File: src/rtl/mem_arb_pkg.sv
`default_nettype none
// ============================================================================
// Module      : mem_arb_pkg
// Description : Shared encodings for the instruction/data memory arbiter.
//               Holds the FSM state encoding, the owner encoding and the
//               default data-burst limit.
// Revision    : 1.0 - initial release
// ============================================================================
package mem_arb_pkg;

  typedef enum logic [1:0] {
    IDLE  = 2'd0,
    ISSUE = 2'd1,
    RESP  = 2'd2
  } arb_state_t;

  typedef enum logic {
    INST = 1'b0,
    DATA = 1'b1
  } arb_owner_t;

  localparam int c_MAX_D_BURST_DEFAULT = 4;

endpackage
`default_nettype wire

File: src/rtl/mem_arb_pick.sv
`default_nettype none
// ============================================================================
// Module      : mem_arb_pick
// Description : Winner selection between the instruction and data requesters.
//               Data normally wins a collision; after MAX_D_BURST consecutive
//               data grants taken while an instruction request was waiting,
//               the instruction side wins once.
// Ports       : clk, rst       - clock, synchronous active-high reset
//               i_inst_req     - instruction request
//               i_data_req     - data request
//               i_grant        - a grant is being taken this cycle
//               o_pick_data    - 1 = DATA wins, 0 = INST wins
// Revision    : 1.0 - initial release
// ============================================================================
module mem_arb_pick
  import mem_arb_pkg::*;
#(
  parameter int MAX_D_BURST = c_MAX_D_BURST_DEFAULT
) (
  input  logic clk,
  input  logic rst,
  input  logic i_inst_req,
  input  logic i_data_req,
  input  logic i_grant,
  output logic o_pick_data
);

  localparam int SW = (MAX_D_BURST < 1) ? 1 : $clog2(MAX_D_BURST + 1);
  localparam logic [SW-1:0] c_STREAK_MAX = SW'(MAX_D_BURST);

  logic [SW-1:0] r_d_streak;
  logic          w_at_limit;
  logic          w_pick_data;

  assign w_at_limit  = (r_d_streak == c_STREAK_MAX);
  // Data wins unless the waiting instruction side has been passed over too often
  assign w_pick_data = i_data_req & ~(i_inst_req & w_at_limit);
  assign o_pick_data = w_pick_data;

  // The streak only counts data grants that actually made the fetch side wait
  always_ff @(posedge clk) begin
    if (rst) begin
      r_d_streak <= '0;
    end else if (i_grant) begin
      if (w_pick_data && i_inst_req) begin
        if (!w_at_limit) begin
          r_d_streak <= r_d_streak + 1'b1;
        end
      end else begin
        r_d_streak <= '0;
      end
    end
  end

endmodule
`default_nettype wire

File: src/rtl/mem_arbiter.sv
`default_nettype none
// ============================================================================
// Module      : mem_arbiter
// Description : Two-requester arbiter (instruction fetch / data) in front of a
//               single-port synchronous memory with 1-cycle read latency.
//               Each access runs IDLE -> ISSUE -> RESP, giving a 2-cycle
//               latency from the sampling edge to ack and one access per
//               3 cycles.
// Ports       : clk, rst                    - clock, sync active-high reset
//               i_req, i_addr               - instruction fetch request
//               i_ack, i_rdata              - fetch completion / data
//               d_req, d_addr, d_wdata, d_wen - data request (d_wen=0 read)
//               d_ack, d_rdata              - data completion / load data
//               mem_en, mem_addr, mem_wdata, mem_wen, mem_rdata - memory port
//               i_grant_cnt, d_grant_cnt    - grant performance counters
// Revision    : 1.0 - initial release
// ============================================================================
module mem_arbiter
  import mem_arb_pkg::*;
#(
  parameter int ADDR_W      = 32,
  parameter int MAX_D_BURST = c_MAX_D_BURST_DEFAULT
) (
  input  logic              clk,
  input  logic              rst,
  input  logic              i_req,
  input  logic [ADDR_W-1:0] i_addr,
  output logic              i_ack,
  output logic [31:0]       i_rdata,
  input  logic              d_req,
  input  logic [ADDR_W-1:0] d_addr,
  input  logic [31:0]       d_wdata,
  input  logic [3:0]        d_wen,
  output logic              d_ack,
  output logic [31:0]       d_rdata,
  output logic              mem_en,
  output logic [ADDR_W-1:0] mem_addr,
  output logic [31:0]       mem_wdata,
  output logic [3:0]        mem_wen,
  input  logic [31:0]       mem_rdata,
  output logic [31:0]       i_grant_cnt,
  output logic [31:0]       d_grant_cnt
);

  arb_state_t        r_state;
  arb_state_t        w_state_nxt;
  arb_owner_t        r_owner;
  arb_owner_t        w_win_owner;
  logic [ADDR_W-1:0] r_addr;
  logic [31:0]       r_wdata;
  logic [3:0]        r_wen;
  logic [31:0]       r_i_grant_cnt;
  logic [31:0]       r_d_grant_cnt;

  logic              w_pick_data;
  logic              w_grant;
  logic              w_mem_en;
  logic [3:0]        w_mem_wen;
  logic              w_i_ack;
  logic              w_d_ack;
  logic [31:0]       w_i_rdata;
  logic [31:0]       w_d_rdata;

  mem_arb_pick #(
    .MAX_D_BURST (MAX_D_BURST)
  ) u_pick (
    .clk         (clk),
    .rst         (rst),
    .i_inst_req  (i_req),
    .i_data_req  (d_req),
    .i_grant     (w_grant),
    .o_pick_data (w_pick_data)
  );

  assign w_win_owner = w_pick_data ? DATA : INST;

  // --------------------------------------------------------------------------
  // State register
  // --------------------------------------------------------------------------
  always_ff @(posedge clk) begin
    if (rst) begin
      r_state <= IDLE;
    end else begin
      r_state <= w_state_nxt;
    end
  end

  // --------------------------------------------------------------------------
  // Next state and outputs
  // --------------------------------------------------------------------------
  always_comb begin
    w_state_nxt = r_state;
    w_grant     = 1'b0;
    w_mem_en    = 1'b0;
    w_mem_wen   = 4'h0;
    w_i_ack     = 1'b0;
    w_d_ack     = 1'b0;
    w_i_rdata   = 32'h0;
    w_d_rdata   = 32'h0;
    case (r_state)
      IDLE: begin
        if (i_req || d_req) begin
          w_grant     = 1'b1;
          w_state_nxt = ISSUE;
        end
      end
      ISSUE: begin
        w_mem_en    = 1'b1;
        w_mem_wen   = (r_owner == DATA) ? r_wen : 4'h0;
        w_state_nxt = RESP;
      end
      RESP: begin
        // Memory read data arrives in this cycle, one edge after ISSUE
        if (r_owner == INST) begin
          w_i_ack   = 1'b1;
          w_i_rdata = mem_rdata;
        end else begin
          w_d_ack = 1'b1;
          if (r_wen == 4'h0) begin
            w_d_rdata = mem_rdata;
          end
        end
        w_state_nxt = IDLE;
      end
      default: begin
        w_state_nxt = IDLE;
      end
    endcase
  end

  // --------------------------------------------------------------------------
  // Request latches and grant counters; requester inputs are ignored after
  // the grant edge, so the access is immune to mid-flight changes.
  // --------------------------------------------------------------------------
  always_ff @(posedge clk) begin
    if (rst) begin
      r_owner       <= DATA;
      r_addr        <= '0;
      r_wdata       <= 32'h0;
      r_wen         <= 4'h0;
      r_i_grant_cnt <= 32'h0;
      r_d_grant_cnt <= 32'h0;
    end else if (w_grant) begin
      r_owner <= w_win_owner;
      if (w_win_owner == DATA) begin
        r_addr        <= d_addr;
        r_wdata       <= d_wdata;
        r_wen         <= d_wen;
        r_d_grant_cnt <= r_d_grant_cnt + 32'h1;
      end else begin
        // Fetches never write; mem_wdata keeps the last store value
        r_addr        <= i_addr;
        r_wen         <= 4'h0;
        r_i_grant_cnt <= r_i_grant_cnt + 32'h1;
      end
    end
  end

  assign mem_en      = w_mem_en;
  assign mem_wen     = w_mem_wen;
  assign mem_addr    = r_addr;
  assign mem_wdata   = r_wdata;
  assign i_ack       = w_i_ack;
  assign i_rdata     = w_i_rdata;
  assign d_ack       = w_d_ack;
  assign d_rdata     = w_d_rdata;
  assign i_grant_cnt = r_i_grant_cnt;
  assign d_grant_cnt = r_d_grant_cnt;

endmodule
`default_nettype wire

File: config.mk
export PLATFORM = asap7
export DESIGN_NAME = mem_arbiter
export DESIGN_NICKNAME = d
export VERILOG_FILES = /design/src/rtl/mem_arb_pkg.sv /design/src/rtl/mem_arb_pick.sv /design/src/rtl/mem_arbiter.sv
export SDC_FILE = /design/constraint.sdc
export NUM_CORES = 1
export LEC_CHECK = 0
export BUFFER_PORTS_ARGS = -buffer_cell BUFx2_ASAP7_75t_R
export CORE_UTILIZATION = 50
export CORNER = BC
export DETAILED_ROUTE_END_ITERATION = 10
export PLACE_DENSITY = 0.82
export SETUP_SLACK_MARGIN = 50.0
export SLEW_MARGIN = 20
export SYNTH_ARGS = -nofsm -noshare
export SYNTH_HDL_FRONTEND = slang
export SYNTH_SLANG_ARGS = --single-unit
File: constraint.sdc
# times in ps, capacitances in fF
create_clock -name clk -period 500 [get_ports clk]
set_clock_uncertainty 15 [all_clocks]
set_input_delay 75 -clock clk [delete_from_list [all_inputs] [get_ports clk]]
set_output_delay 75 -clock clk [all_outputs]
set_load 3 [all_outputs]
Yosys cells after proc, flatten, opt, wreduce, memory -nomap -nowiden
Index checks and enable logic that the tools add are counted.

Flip-flop bits (word level): 138. Input bits: 136. Output and inout port bits: 199. Logic and storage cells: 48.

Add/subtract/negate cells: 3. Eq/ne operators: 5. Muxes and demuxes: 21. Bitwise logic cells: 4. Reductions and logical operators: 7.

Operator list (count): $mux 32 (6); $add 32x1->32 const B (2); $mux 4 (3); $mux 1 (8); $mux 3 (2); $reduce_and 2->1 (3); $logic_not 4->1 (1); $ne 2x2->1 const B (2); $pmux 2 s2 (1); $add 3x1->3 const B (1); $eq 3x3->1 const B (1); $and 1x1->1 (2); $eq 2x1->1 const B (1); $eq 2x2->1 const B (1); $logic_not 2->1 (1); $mux 2 (1); $not 1->1 (2); $logic_and 1x1->1 (1); $logic_or 1x1->1 (1).

Depth between registers and ports, before layout
Depth in word-level cells: 7. Depth in mapped cells: 7. Mapped depth without buffers: 5.

By module
A second synthesis with hierarchy kept.

Cells, all modules: 873. Area, all modules: 105.209 um^2.

By module, submodules not included: mem_arbiter (times used 1, cells each 850, area an instance 102.483 um^2, sequential area each 39.366 um^2); mem_arb_pick (times used 1, cells each 23, area an instance 2.726 um^2, sequential area each 0.875 um^2).

Least setup slack after synthesis
No wires, ideal clock.

Path type: flip-flop to output port. From: reg r_state[1]. To: out d_rdata[10]. Arrival time: 171.6 ps. Required time: 410.0 ps. Path slack: 238.4 ps. Cell stages (with the launch flop): 6. Cell sequence: DFFHQNx1 -> INVx1 -> AND3x1 -> AND5x1 -> BUFx2 -> AND2x2.

Word-level cells in the longest chain between the ends: 2.

RTL lines: start, declared (RTL line mem_arbiter.sv:45) `arb_state_t r_state;`; start signal, assigned (RTL line mem_arbiter.sv:84) `r_state <= w_state_nxt;`; $eq 2x2->1 (RTL line mem_arbiter.sv:100) `case (r_state)`; $mux 32 (RTL line mem_arbiter.sv:100); end, declared (RTL line mem_arbiter.sv:35) `output logic [31:0] d_rdata,`.

No other way between the ends.

Worst setup path in the final report
From: reg r_state[1]. To: out d_rdata[21].

Same word-level chain as after synthesis.

==> run summary <==
status: finished, final reports clean
max_cap viols: 0
initial DRC count: 226
# port buffers: 334
gpl congestion: 0.560
Routed WL: 2610 um
vias in the first global route: 8091
Setup-failing EPs final: 0
top area cells in the synthesized netlist: DFFHQNx1 (38%), AND2x2 (11%), OA211x2 (7.8%), INVx1 (5.7%), XNOR2x2 (4.0%)
Syn Std Cell Area: 105 um^2
WL per Instance: 2.01 um
most numerous cell in the Yosys netlist: DFFHQNx1
slowest CP cell: AND5x1
Die Height: 16.5 um
Cell variety after synth: 28
overall power: 1.18 mW
hold buffers post-CTS: 0
Net Count, Synth: 1009
Least-Margin Pin Slew: 185 ps
Synth top cells by count: DFFHQNx1 (138), INVx1 (137), AND2x2 (127)
final worst setup slack: 115 ps
Critical Path Start Type: register
largest net degree at the start of global routing: 69
synth-to-layout area growth: 28.9%
share of layout cells above drive strength 1: 55.6%
Synth top area share: 38.3%
dpl ws: 176 ps
Mapped Cells: 873
syn_area_per_cell: 0.120 um^2
H-tree depth: 4
DRT antenna net count: 0
PwrDens: 8680 nW/um^2
All-Layer GR Usage: 11.3%
Peak supply drop: 3220 uV
crit path cell chain: INVx1 > AND3x1 > AND5x1 > AND2x2 > BUFx2
Initial Util: 50.9%
Seq/Total Area, Yosys: 38.3%
Row Count: 53
CTS tree: done
Vias: 8587
CP endpoint kind: primary output
RSZ-0062 raised after global routing: no
DRC: 0
CTS resizes: 0
Critical Path RT: 410 ps
setup TNS: 0 ps
worst-case hold slack: 17.4 ps
deepest clock path buffer count: 2
area leader, netlist: DFFHQNx1
crit path max fanout: 32
io pins: 335
Placeable Area: 206 um^2
CTS sink cnt: 138
Overflow after GRT: 0
worst hold path class: input port to register
Filler cells: 1094
Post-CTS Setup Inserts: 0
clock latency on the worst-skew pair: 62 ps
die width: 16.5 um
fin crit period: 385 ps
Slew headroom: 42.1%
biggest cell delay along the critical path: 84 ps
#FFs+latches synth: 138
CTS Root Buffer Type: BUFx4
number of clock buffers inserted by TritonCTS: 17
Worst-path clk slew: 14 ps
first-pass GRT wire length: 3970 um
fin nets: 1314
top_reg_cell synth: DFFHQNx1
Worst Path Arrival: 295 ps
crit path kind: register to primary output
Final HPWL DP: 2010 um
YS warnings: 1
total leakage power: 90.5 nW
Via density: 6.62
Fin. Hold Viols: 0
FMAX: 2.60 GHz
first-pass iteration count of the detailed router: 4
die area: 272 um^2
ant diodes: 0
asr flop ratio synth: 0%
fin crit share: 76.9%
Slew Limit Fails: 0
==> report_power, final <==
group | switching, mW | internal (mW) | leakage [nW]
sequential | 0.0136 | 0.449 | 22.4
clock | 0.176 | 0.335 | 5.93
combinational | 0.0988 | 0.103 | 62.1
==> sequential cells by signal (all words and copies together) (netlist names) <==
name and count:
d_grant_cnt 32, mem_wdata 32, u_pick.r_d_streak 3, mem_addr 32
r_state 2, i_grant_cnt 32, r_wen 4, r_owner 1
==> layout make-up <==
| cell class | instances | area [um^2] | share of cell area [%] |
|---|---|---|---|
| multi-input cells | 547 | 55.0 | 40.6 |
| flip-flops and latches | 138 | 40.2 | 29.7 |
| clock inverters | 4 | 0.365 | 0.269 |
| well taps | 106 | 3.09 | 2.28 |
| inverters | 137 | 6.01 | 4.44 |
| repair buffers | 337 | 24.7 | 18.3 |
| clock buffers | 28 | 5.92 | 4.37 |
==> per-stage QoR <==
stage          cell area (um^2)  cells  util (%)
4_1_cts                     135   1297      65.6
3_5_place_dp                129   1265      62.6
5_1_grt                     135   1297      65.6
6_report                    135   1297      65.6
2_1_floorplan               105    873         -
3_3_place_gp                129   1265      62.6
==> cells by family after synthesis <==
kind of cell | count (synthesis) | synth area share, %
AND/OR/NAND/NOR | 365 | 31.9
buffers and inverters | 188 | 9.26
AO/OA/AOI/OAI | 156 | 16.5
flip-flops | 138 | 38.3
XOR/XNOR | 26 | 3.97
==> worst max-delay path, delay by kind of cell, from the launching register on <==
kind / cells / cell delay (ps)
flops: 1 / 47
simple gates: 3 / 137
buf+inv: 2 / 37
==> metal layers <==
layer	GRT usage (%)	routed length, um	part of all wire (%)
M2	23.6	886	34
M3	22.0	1160	44
M4	5.41	393	15
M5	4.48	178	6.8
M6	0	0	0
M7	0	0	0
==> final timing paths <==
check	startpoint	endpoint	slack, ps	depth (start not counted)
max	r_state[1]	d_rdata[21]	115	5
max reg2reg	u_pick.r_d_streak[1]	i_grant_cnt[20]	215	5
min	d_wdata[16]	mem_wdata[16]	17	2
min reg2reg	r_state[1]	r_state[1]	31	1
==> cell usage in the layout (no fill, tap or decap), types with 3 or more instances in the layout <==
master,instances
INVx1,136
BUFx12,3
OR2x2,46
OR3x1,47
BUFx4f,4
AO21x1,36
NAND2x1,42
BUFx2,335
OR4x2,4
OAI21x1,28
AND3x1,31
AND2x2,127
DFFHQNx1,138
NOR3x1,4
BUFx24,3
AOI21x1,7
OR4x1,28
XNOR2x2,26
OA211x2,70
OA21x2,12
BUFx10,16
NOR2x1,10
OR5x1,18
No activity file was read; power rests on OpenSTA's default activity.
